**src/rtl/irq_controller.sv**
```systemverilog
// Memory-mapped interrupt controller: synchronises and edge-detects NUM_SRC sources,
// latches them as pending and drives a single prioritised I_Req/IACK handshake to the core.
module irq_controller #(
    parameter int          NUM_SRC   = 8,
    parameter logic [31:0] BASE_ADDR = 32'h0000_1000
) (
    input  logic               clk,
    input  logic               reset,
    input  logic [NUM_SRC-1:0] irq_src,
    output logic               I_Req,
    input  logic               IACK,
    input  logic [31:0]        Data_addr,
    input  logic [31:0]        Wdata,
    input  logic [3:0]         we,
    output logic [31:0]        Rdata,
    output logic               hit
);

    typedef enum logic [1:0] {
        ST_IDLE    = 2'd0,
        ST_REQ     = 2'd1,
        ST_SERVICE = 2'd2
    } state_t;

    localparam logic [1:0] OFF_PENDING = 2'd0;
    localparam logic [1:0] OFF_ENABLE  = 2'd1;
    localparam logic [1:0] OFF_CLAIM   = 2'd2;
    localparam logic [1:0] OFF_EOI     = 2'd3;

    state_t             r_state;
    state_t             w_state_next;

    logic [NUM_SRC-1:0] r_s1;
    logic [NUM_SRC-1:0] r_s2;
    logic [NUM_SRC-1:0] r_s3;
    logic [NUM_SRC-1:0] r_pending;
    logic [NUM_SRC-1:0] r_enable;
    logic [4:0]         r_claim_id;
    logic               r_claim_valid;
    logic               r_ireq;

    logic [1:0]         w_offset;
    logic               w_wr;
    logic               w_wr_pending;
    logic               w_wr_enable;
    logic               w_wr_eoi;
    logic [NUM_SRC-1:0] w_rise;
    logic [NUM_SRC-1:0] w_clear;
    logic [NUM_SRC-1:0] w_pending_next;
    logic [NUM_SRC-1:0] w_active;
    logic               w_any;
    logic [4:0]         w_sel;
    logic               w_claim_load;
    logic               w_ack;
    logic               w_eoi_done;
    logic               w_ireq_next;
    logic               w_unused_bits;

    // Bus decode: any nonzero byte enable is a full-word write.
    assign hit          = (Data_addr[31:4] == BASE_ADDR[31:4]);
    assign w_offset     = Data_addr[3:2];
    assign w_wr         = hit && (we != 4'b0000);
    assign w_wr_pending = w_wr && (w_offset == OFF_PENDING);
    assign w_wr_enable  = w_wr && (w_offset == OFF_ENABLE);
    assign w_wr_eoi     = w_wr && (w_offset == OFF_EOI);
    assign w_unused_bits = ^{Data_addr[1:0], Wdata[31:NUM_SRC]};

    always_ff @(posedge clk or posedge reset) begin
        if (reset) begin
            r_s1 <= '0;
            r_s2 <= '0;
            r_s3 <= '0;
        end else begin
            r_s1 <= irq_src;
            r_s2 <= r_s1;
            r_s3 <= r_s2;
        end
    end

    // A fresh edge wins over a W1C or acknowledge clear landing on the same bit.
    generate
        for (genvar gi = 0; gi < NUM_SRC; gi++) begin : g_src
            assign w_rise[gi]         = r_s2[gi] & ~r_s3[gi];
            assign w_clear[gi]        = (w_wr_pending & Wdata[gi]) |
                                        (w_ack && (r_claim_id == 5'(gi)));
            assign w_pending_next[gi] = w_rise[gi] | (r_pending[gi] & ~w_clear[gi]);
            assign w_active[gi]       = r_pending[gi] & r_enable[gi];
        end
    endgenerate

    assign w_any = |w_active;

    always_comb begin
        w_sel = '0;
        for (int i = NUM_SRC - 1; i >= 0; i--) begin
            if (w_active[i]) begin
                w_sel = 5'(i);
            end
        end
    end

    always_ff @(posedge clk or posedge reset) begin
        if (reset) begin
            r_pending <= '0;
            r_enable  <= '0;
        end else begin
            r_pending <= w_pending_next;
            if (w_wr_enable) begin
                r_enable <= Wdata[NUM_SRC-1:0];
            end
        end
    end

    always_ff @(posedge clk or posedge reset) begin
        if (reset) begin
            r_state       <= ST_IDLE;
            r_ireq        <= 1'b0;
            r_claim_id    <= '0;
            r_claim_valid <= 1'b0;
        end else begin
            r_state <= w_state_next;
            r_ireq  <= w_ireq_next;
            if (w_claim_load) begin
                r_claim_id <= w_sel;
            end
            if (w_ack) begin
                r_claim_valid <= 1'b1;
            end else if (w_eoi_done) begin
                r_claim_valid <= 1'b0;
            end
        end
    end

    // REQ deliberately ignores later enable/pending changes; the claim may turn out spurious.
    always_comb begin
        w_state_next = r_state;
        case (r_state)
            ST_IDLE: begin
                if (w_any) begin
                    w_state_next = ST_REQ;
                end
            end
            ST_REQ: begin
                if (IACK) begin
                    w_state_next = ST_SERVICE;
                end
            end
            ST_SERVICE: begin
                if (w_wr_eoi) begin
                    w_state_next = ST_IDLE;
                end
            end
            default: w_state_next = ST_IDLE;
        endcase
    end

    always_comb begin
        w_claim_load = 1'b0;
        w_ack        = 1'b0;
        w_eoi_done   = 1'b0;
        case (r_state)
            ST_IDLE:    w_claim_load = w_any;
            ST_REQ:     w_ack        = IACK;
            ST_SERVICE: w_eoi_done   = w_wr_eoi;
            default:    ;
        endcase
        w_ireq_next = (w_state_next == ST_REQ);
    end

    assign I_Req = r_ireq;

    always_comb begin
        Rdata = '0;
        if (hit) begin
            case (w_offset)
                OFF_PENDING: Rdata = {{(32-NUM_SRC){1'b0}}, r_pending};
                OFF_ENABLE:  Rdata = {{(32-NUM_SRC){1'b0}}, r_enable};
                OFF_CLAIM:   Rdata = {r_claim_valid, 26'd0, r_claim_id};
                default:     Rdata = '0;
            endcase
        end
    end

endmodule

```
**config.mk**
```make
export PLATFORM = asap7
export DESIGN_NAME = irq_controller
export DESIGN_NICKNAME = d
export VERILOG_FILES = /design/src/rtl/irq_controller.sv
export SDC_FILE = /design/constraint.sdc
export NUM_CORES = 1
export LEC_CHECK = 0
export ABC_AREA = 1
export BUFFER_PORTS_ARGS = -buffer_cell BUFx3_ASAP7_75t_R
export CORE_AREA = 1.5 1.5 11.1 11.3
export CORNER = WC
export DETAILED_ROUTE_END_ITERATION = 8
export DIE_AREA = 0 0 12.6 12.8
export GPL_ROUTABILITY_DRIVEN = 0
export PLACE_DENSITY = 0.74
export RECOVER_POWER = 100
export SYNTH_ARGS = -nofsm -noshare
export SYNTH_HDL_FRONTEND = slang
export SYNTH_SLANG_ARGS = --single-unit
```
**constraint.sdc**
```tcl
# times in ps, capacitances in fF
create_clock -name clk -period 310 [get_ports clk]
set_clock_uncertainty 20 [all_clocks]
set_input_delay 62 -clock clk [delete_from_list [all_inputs] [get_ports clk]]
set_output_delay 62 -clock clk [all_outputs]
set_load 2 [all_outputs]
```
==> flow_summary.json, run 1 <==
{
  "reg2reg_depth": 9,
  "critPathKind": "register to output port",
  "violations": "negative setup slack",
  "rows": 35,
  "drt_wl_total_um": 919,
  "path_cells": "INVx1, AND3x1, AO221x1, AND3x4, BUFx6f",
  "clkTransAtPathRegs_ps": 68,
  "vias": 3191,
  "num-nets-final": 592,
  "crit_path_end_kind": "output port",
  "synthFlopType": "DFFASRHQNx1",
  "slowest_stage": "DFFASRHQNx1",
  "critPathLaunchType": "register",
  "synth_top_area_share_pct": 42.9,
  "setup_viol": 23,
  "finalSetupTns_ps": -1564,
  "synthTopCellsByCount": "51 x INVx1, 46 x DFFASRHQNx1, 33 x NOR2x1, 24 x BUFx2, 20 x AND3x1",
  "worst-path-buf-inv": 2,
  "ys_async_sr_fraction_pct": 100,
  "cts.sinks": 46,
  "cts_buffers": 5,
  "wl_m4_um": 90,
  "drt-initial-drc-count": 38,
  "hp-start": "Wdata[1]",
  "ctsHtreeMaxLevel": 2,
  "p_per_area_nw_per_um2": 3560,
  "io_buffers": 63,
  "fillers": 504,
  "p_total_w": 0.000217,
  "yosysTopAreaCell": "DFFASRHQNx1",
  "fp.dieW_um": 12.6,
  "synth_most_common_cell": "INVx1",
  "reg2reg_from": "r_pending[6]",
  "route.m3.wl_um": 463,
  "grt_pass1_wl_mm": 1.48,
  "cap_viol_max_count": 0,
  "start_util_pct": 45.0,
  "reg2reg_slack_ps": -73,
  "place_hpwl_um": 712,
  "cellLeakagePower_nw": 773,
  "required_ps": 228,
  "hold_viol_final": 0,
  "setup_ws_ps": -132,
  "drc": 0,
  "slowest_delay_ps": 108,
  "dr.pass1.iters": 4,
  "dpl_worst_slack_ps": -102,
  "cts_tree": "done",
  "ant_nets": 0,
  "slew_headroom_pct": 30.2,
  "min_to": "r_pending[1]",
  "wl_per_cell_um": 1.57,
  "finalInstanceArea_um2": 61.0,
  "hold_class": "input port to register",
  "status": "complete, but fails checks",
  "synth_warnings": 1,
  "die_area_um2": 161,
  "rsz0062_at_grt": "yes",
  "finalCritPeriodShare_pct": 143,
  "timing.rr.end": "r_claim_id[1]",
  "ios": 113,
  "cts_buffer_depth": 2,
  "tightest_slew_ps": 223,
  "holdPathStages": 5,
  "cts-root-buf": "BUFx2",
  "crit_family": "flip-flops",
  "syn2layout_area_growth_pct": 50.1,
  "max_freq_mhz": 2260,
  "syn_area_um2": 40.6,
  "wirelength_m2_um": 332,
  "coreArea_um2": 90.3,
  "peakVddDrop_uv": 1780,
  "yosysSeqAreaShare_pct": 42.9,
  "synth_cell_types": 29,
  "drive_gt1_share_pct": 50.8,
  "slew_violations": 0,
  "grt_pass1_vias": 3117,
  "track_usage_pct": 7.05,
  "synth_seq_cells": 46,
  "placed_cell_area_um2": 54.3,
  "synth_cells": 288,
  "grt_max_degree": 24,
  "die_y_um": 12.8,
  "via_per_inst": 5.46,
  "grt_overflow": 0,
  "cp_data_arrival_time_ps": 360,
  "min_period_ps": 442,
  "cp_max_fo": 2,
  "clk_latency_ps": 86,
  "synth.avg_cell_area_um2": 0.141,
  "synth.area.top_cells": "DFFASRHQNx1 43%, NAND3x2 7.2%, NOR2x1 7.1%, INVx1 5.5%, OAI21x1 5.5%",
  "num_antenna_cells": 0
}
[placed cells by master (no fill, tap or decap), types with 4 or more instances in the layout]
cell and instances:
NOR2x2 16, AO21x1 12, OA21x2 4, INVx1 41, NOR2x1 19, DFFASRHQNx1 46
OAI21x1 19, INVx2 14, NAND2x1 15, AND3x1 18, BUFx4f 5, NAND2x2 17
TIELOx1 23, BUFx2 112, NAND3x2 10, BUFx3 54, AND3x4 6, AO22x1 5
AND2x4 4, BUFx6f 10, TIEHIx1 46
[power by group]
part,total (W),internal (W),switching [W],leakage (nW)
clock network,0.0000640,0.0000173,0.0000467,8.60
logic,0.0000482,0.0000211,0.0000265,654
registers,0.000105,0.000103,0.00000118,111
total,0.000217,0.000142,0.0000743,773
[tightest hold or removal path: cells and delay by family]
kind / cells / cell delay, ps
buf+inv: 3 / 52
simple gates: 1 / 16
compound gates: 1 / 14
[layer usage]
layer  global-route usage [%]  up-vias  part of all wire, %
M3                       14.8      185                   50
M4                       2.18       36                  9.8
M5                       1.92        0                  3.5
M7                          0        -                    0
M2                       15.3     1721                   36
M1                          -     1249                    -
M6                          0        0                    0
[worst max-delay path by stage]
stage | start | slack [ps] | end | cells past startpoint
3_3_place_gp | Data_addr[7] | -95 | Rdata[5] | 8
6_report | r_claim_id[2] | -132 | Rdata[2] | 5
4_1_cts | r_claim_id[2] | -133 | Rdata[2] | 5
3_5_place_dp | Data_addr[7] | -102 | Rdata[3] | 8
2_1_floorplan | Data_addr[7] | -37 | Rdata[0] | 7
5_1_grt | r_claim_id[2] | -151 | Rdata[2] | 5
[logic make-up (layout without fill, tap and decap cells)]
kind of cell / count (synthesis) / after routing / share of synthesized area [%]
DFF: 46 / 46 / 42.9
AOI/OAI and AO/OA: 48 / 48 / 13.4
buffers and inverters: 83 / 241 / 11.8
and+or+nand+nor: 109 / 110 / 31.7
other: 2 / 69 / 0.215
[repair_timing]
action | in CTS | in global routing
pin swaps | 17 | 23
hold buffers | 36 | 3
resized for setup | 38 | 16
setup buffers | 18 | 7
endpoints found under the hold margin | 40 | 3
setup endpoints to repair | 16 | 31
cloned | 1 | 0
[registers in the layout (all words and copies together), names as in the netlist]
name / flops
r_s3: 8
r_enable: 8
r_pending: 8
r_s2: 8
r_claim_valid: 1
r_claim_id: 3
r_s1: 8
r_state: 2
[per-stage QoR]
step / utilization, % / hold WS [ps] / cells
2_1_floorplan: - / 23.1 / 355
3_3_place_gp: 60.1 / 46.6 / 515
3_5_place_dp: 60.1 / 46.7 / 515
4_1_cts: 66.6 / 0.506 / 576
5_1_grt: 67.5 / 0.306 / 584
6_report: 67.5 / 4.29 / 584
[area by class of cell]
| class | instances | area, um2 | share of cell area, % |
|---|---|---|---|
| tie cells | 69 | 3.02 | 4.95 |
| clock buffers | 5 | 0.365 | 0.598 |
| clock inverters | 3 | 0.248 | 0.406 |
| flip-flops and latches | 46 | 17.4 | 28.6 |
| multi-input cells | 158 | 20.3 | 33.2 |
| well taps | 70 | 2.04 | 3.35 |
| inverters | 56 | 2.80 | 4.59 |
| repair buffers | 177 | 14.8 | 24.3 |
(Power assumes the default switching activity.)
==> run 2, diff against run 1 <==
--- a/config.mk
+++ b/config.mk
@@ -7,12 +7,13 @@
 export LEC_CHECK = 0
 export ABC_AREA = 1
 export BUFFER_PORTS_ARGS = -buffer_cell BUFx3_ASAP7_75t_R
-export CORE_AREA = 1.5 1.5 11.1 11.3
+export CAP_MARGIN = 20
+export CORE_AREA = 1.5 1.5 11.7 11.9
 export CORNER = WC
 export DETAILED_ROUTE_END_ITERATION = 8
-export DIE_AREA = 0 0 12.6 12.8
+export DIE_AREA = 0 0 13.2 13.4
 export GPL_ROUTABILITY_DRIVEN = 0
-export PLACE_DENSITY = 0.74
+export PLACE_DENSITY = 0.64
 export RECOVER_POWER = 100
 export SYNTH_ARGS = -nofsm -noshare
 export SYNTH_HDL_FRONTEND = slang
==> constraint.sdc (replaced) <==
# times in ps, capacitances in fF
create_clock -name clk -period 521 [get_ports clk]
set_clock_uncertainty 20 [all_clocks]
set_input_delay 104.2 -clock clk [delete_from_list [all_inputs] [get_ports clk]]
set_output_delay 104.2 -clock clk [all_outputs]
set_load 2 [all_outputs]
==> run 2 against run 1 <==
Compared with the run above: the flow now finishes without violations; global-route usage decreased by 1.7 points; combinational power decreased by 55%; clock power decreased by 44%; sequential cell count unchanged; critical endpoint is now Rdata[0]; die area increased by 9.7%; critical path depth unchanged; via count decreased by 17%; sequential share of layout area increased by 6.0 points; worst hold slack improved by 10 ps; final cell count decreased by 16%; count of clock-buffer cells in the layout unchanged.
==> flow_summary.json, run 2 (synthesis gave the netlist of run 1 again) <==
{
  "cp_data_arrival_time_ps": 373,
  "coreArea_um2": 104,
  "grt_pass1_wl_mm": 1.23,
  "drive_gt1_share_pct": 31.3,
  "track_usage_pct": 5.31,
  "ctsHtreeMaxLevel": 2,
  "rsz0062_at_grt": "no",
  "status": "finished clean",
  "layout_commonest_cell": "INVx1",
  "rows": 38,
  "ant_nets": 0,
  "slowest_stage": "DFFASRHQNx1",
  "cap_viol_max_count": 0,
  "path_cells": "INVx2, AND3x1, AO221x1, AND3x2, BUFx3",
  "cts_buffers": 5,
  "drc": 0,
  "worst_hold_slack_ps": 14.6,
  "die_y_um": 13.4,
  "cp_max_fo": 6,
  "critPathLaunchType": "register",
  "wl_per_cell_um": 1.54,
  "grt_overflow": 0,
  "syn2layout_area_growth_pct": 23.9,
  "slew_violations": 0,
  "start_util_pct": 39.0,
  "cts.sinks": 46,
  "max_freq_mhz": 2010,
  "p_per_area_nw_per_um2": 2380,
  "drt_wl_total_um": 755,
  "num_antenna_cells": 0,
  "min_period_ps": 497,
  "cts_buffer_depth": 2,
  "required_ps": 397,
  "seq_power_share_pct": 52.0,
  "crit_path_end_kind": "output port",
  "drt-initial-drc-count": 56,
  "num-nets-final": 494,
  "finalSetupTns_ps": 0,
  "setup_viol": 0,
  "p_int_w": 0.0000796,
  "swShare_pct": 33.2,
  "crit_family": "flip-flops",
  "peakVddDrop_uv": 827,
  "utilization_pct": 48.3,
  "clkTransAtPathRegs_ps": 64,
  "place_hpwl_um": 628,
  "final_cell_mix": "50 x INVx1, 46 x DFFASRHQNx1, 46 x TIEHIx1, 44 x BUFx3, 41 x BUFx2",
  "via_per_inst": 5.39,
  "dr.pass1.iters": 3,
  "critPathKind": "register to output port",
  "grt_pass1_vias": 2563,
  "combPwrFrac_pct": 18.2,
  "io_buffers": 63,
  "cts-root-buf": "BUFx2",
  "hold_class": "input port to register",
  "cellLeakagePower_nw": 505,
  "grt_max_degree": 47,
  "fp.dieW_um": 13.2,
  "ios": 113,
  "power_frac_clock_pct": 29.7,
  "worst-path-buf-inv": 2,
  "p_sw_w": 0.0000399,
  "finalCritPeriodShare_pct": 95.4,
  "die_area_um2": 177,
  "vias": 2647,
  "hold_viol_final": 0,
  "tightest_slew_ps": 303,
  "clk_latency_ps": 84,
  "slowest_delay_ps": 112,
  "cts_tree": "done",
  "slew_headroom_pct": 5.16
}
## run 2: cell types whose count changed in the layout (fill, tap and decap cells not counted), sizes merged
cell,delta
INV,-1
AND3,-1
BUF,-97
## run 2: path summary, 6_finish.rpt
kind	from	to	slack (ps)	depth (start not counted)
min reg2reg	r_s1[3]	r_s2[3]	39	1
min in group asynchronous	reset	r_s1[0]	90	3
min	irq_src[7]	r_s1[7]	15	2
max in group asynchronous	reset	r_s3[4]	320	3
max reg2reg	r_pending[4]	r_claim_id[0]	132	7
max	r_claim_id[0]	Rdata[0]	24	5
## run 2: final cells by class
type                    instances  area [um2]
tie cells                      69        3.02
well taps                      76        2.22
multi-input cells             157        18.1
inverters                      56        2.54
clock inverters                 2       0.175
clock buffers                   5       0.365
flip-flops and latches         46        17.4
repair buffers                 80        6.47
fillers                       593        53.8
## run 2: metrics by stage
| step | setup WS (ps) | total power [W] | cells | area [um2] |
|---|---|---|---|---|
| CTS | 3.74 | 0.000122 | 491 | 50.8 |
| floorplan | 76.3 | 0.0000785 | 355 | 43.6 |
| global route | 5.43 | 0.000125 | 491 | 50.4 |
| detailed placement | 28.3 | 0.0000859 | 473 | 49.5 |
| global placement | 28.5 | 0.0000857 | 473 | 49.5 |
| finish | 24.0 | 0.000120 | 491 | 50.4 |
## run 2: repair_timing
action	4_1_cts	5_1_grt
cloned	0	0
gates resized for setup	0	3
setup endpoints to repair	3	3
hold buffers	8	0
setup buffers	3	0
hold endpoints to repair	8	0
## run 2: metal layers
metal | wire length (um) | vias to the layer above | GRT usage (%)
M1 | - | 1052 | -
M2 | 308 | 1409 | 12.2
M3 | 347 | 147 | 10.2
M4 | 69 | 39 | 1.99
M5 | 30 | 0 | 1.64
M6 | 0 | 0 | 0
M7 | 0 | - | 0
## run 2: power by group through the flow
stage / clock [W] / combinational, W / sequential [W]
CTS: 0.0000367 / 0.0000225 / 0.0000624
detailed placement: 0 / 0.0000216 / 0.0000643
global placement: 0 / 0.0000214 / 0.0000643
global route: 0.0000395 / 0.0000234 / 0.0000625
floorplan: 0 / 0.0000141 / 0.0000644
finish: 0.0000357 / 0.0000219 / 0.0000624
==> run 3, diff against run 2 <==
--- a/config.mk
+++ b/config.mk
@@ -15,6 +15,7 @@
 export GPL_ROUTABILITY_DRIVEN = 0
 export PLACE_DENSITY = 0.64
 export RECOVER_POWER = 100
+export REMOVE_ABC_BUFFERS = 1
 export SYNTH_ARGS = -nofsm -noshare
 export SYNTH_HDL_FRONTEND = slang
 export SYNTH_SLANG_ARGS = --single-unit
==> run 3 against run 2 <==
Compared with the run above: core utilization is 0.67 points higher; maximum frequency decreased by 0.89%; worst hold slack lost 6.2 ps; largest cell class unchanged.
==> flow_summary.json, run 3 (synthesis gave the netlist of run 1 again) <==
{
  "die_area_um2": 177,
  "cp_max_fo": 6,
  "dpl.cell_count": 473,
  "layout.cells.non_filler": 495,
  "cellLeakagePower_nw": 515,
  "finalCritPeriodShare_pct": 96.3,
  "final_cell_mix": "50 x INVx1, 49 x BUFx3, 46 x DFFASRHQNx1, 46 x TIEHIx1, 39 x BUFx2",
  "tightest_slew_ps": 304,
  "slew_violations": 0,
  "rsz0062_at_grt": "no",
  "cts_buffers": 5,
  "reg2reg_from": "r_pending[4]",
  "grt_pass1_vias": 2564,
  "cp_data_arrival_time_ps": 377,
  "min_period_ps": 501,
  "drt_wl_total_um": 789,
  "fp.dieW_um": 13.2,
  "cts_buffer_depth": 2,
  "crit_path_end_kind": "output port",
  "power_frac_clock_pct": 35.0,
  "wl_per_cell_um": 1.59,
  "num-nets-final": 497,
  "drive_gt1_share_pct": 32.0,
  "grt_max_degree": 47,
  "cts.sinks": 46,
  "cts_tree": "done",
  "die_y_um": 13.4,
  "grt_use_m3_pct": 10.5,
  "drt-initial-drc-count": 58,
  "p_per_area_nw_per_um2": 2550,
  "seqCellArea_um2": 17.4,
  "setup_viol": 0,
  "io_buffers": 63,
  "via_per_inst": 5.40,
  "drc": 0,
  "fillers": 558,
  "clkTransAtPathRegs_ps": 74,
  "syn2layout_area_growth_pct": 25.6,
  "combPwrFrac_pct": 17.1,
  "ctsHtreeMaxLevel": 2,
  "status": "finished clean",
  "cts-root-buf": "BUFx2",
  "hold_viol_final": 0,
  "grt_util_m2_pct": 12.6,
  "ios": 113,
  "slew_headroom_pct": 4.91,
  "track_usage_pct": 5.46,
  "p_total_w": 0.000130,
  "p_sw_w": 0.0000427,
  "grt_overflow": 0,
  "num_antenna_cells": 0,
  "cap_viol_max_count": 0,
  "swShare_pct": 32.7,
  "grt.busiest_layer": "M2",
  "critPathKind": "register to output port",
  "required_ps": 397,
  "layout_commonest_cell": "INVx1",
  "hp-start": "irq_src[7]",
  "peakVddDrop_uv": 1230,
  "max_freq_mhz": 1990,
  "rows": 38,
  "dr.pass1.iters": 3,
  "clk_latency_ps": 86,
  "ant_nets": 0,
  "grt_use_m4_pct": 2.10,
  "critPathLaunchType": "register",
  "multiInputGateArea_um2": 18.1,
  "vias": 2674,
  "start_util_pct": 39.0,
  "coreArea_um2": 104,
  "seq_power_share_pct": 47.9,
  "finalSetupTns_ps": 0,
  "place_hpwl_um": 641,
  "crit_path_start": "r_claim_id[2]",
  "grt_pass1_wl_mm": 1.27,
  "utilization_pct": 49.0,
  "hold_class": "input port to register",
  "p_int_w": 0.0000871
}
## run 3: cell types whose count changed in the layout (fill, tap and decap cells not counted), sizes merged
| cell | previous run | this run |
|---|---|---|
| BUF | 85 | 89 |
| INV | 58 | 57 |
| CKINVDC | 0 | 1 |
## run 3: stage by stage
stage / hold slack [ps] / instance area (um2) / setup slack [ps]
finish: 8.38 / 51.1 / 19.5
detailed placement: 48.3 / 49.5 / 15.3
floorplan: 47.2 / 41.3 / 14.2
global placement: 47.2 / 49.5 / 16.3
CTS: 4.32 / 51.2 / 1.60
global route: 3.65 / 51.1 / 1.39
## run 3: metal layers
| metal | vias to the layer above | routed length [um] |
|---|---|---|
| M7 | - | 0 |
| M6 | 0 | 0 |
| M4 | 36 | 66 |
| M1 | 1060 | - |
| M5 | 0 | 30 |
| M2 | 1449 | 329 |
| M3 | 129 | 363 |
## run 3: repair_timing
item                                    4_1_cts  5_1_grt
cloned                                        0        0
hold endpoints to repair                      8        4
hold buffers                                  8        4
endpoints found under the setup margin        2        3
resized for setup                             0        3
setup buffers                                 2        0
## run 3: critical path, stage by stage, from the launching register on
cell         delay (ps)
DFFASRHQNx1         118
INVx2                34
AND3x1               41
AO221x1              30
AND3x2               41
BUFx3                29
## run 3: path summary, 6_finish.rpt
kind / to / slack [ps] / cells past startpoint
worst max register to register: r_claim_id[0] / 135 / 7
worst min register to register: r_s2[0] / 40 / 1
min in group asynchronous: r_s1[1] / 90 / 3
max in group asynchronous: r_pending[7] / 321 / 3
worst min-delay path: r_s1[7] / 8 / 2
worst max-delay path: Rdata[2] / 20 / 5
## run 3: final cells by class
type                    instances  share of cell area, %
well taps                      76                   4.34
multi-input cells             157                   35.4
tie cells                      69                   5.91
clock inverters                 2                  0.857
repair buffers                 83                   13.2
inverters                      56                   4.97
flip-flops and latches         46                   34.2
clock buffers                   6                   1.11
## run 3: power groups by stage
stage	Combinational, W	Sequential, W	Clock [W]
after floorplan	0.0000116	0.0000644	0
final	0.0000223	0.0000624	0.0000456
after detailed placement	0.0000216	0.0000644	0
after CTS	0.0000224	0.0000624	0.0000468
after global routing	0.0000238	0.0000626	0.0000492
after global placement	0.0000215	0.0000643	0
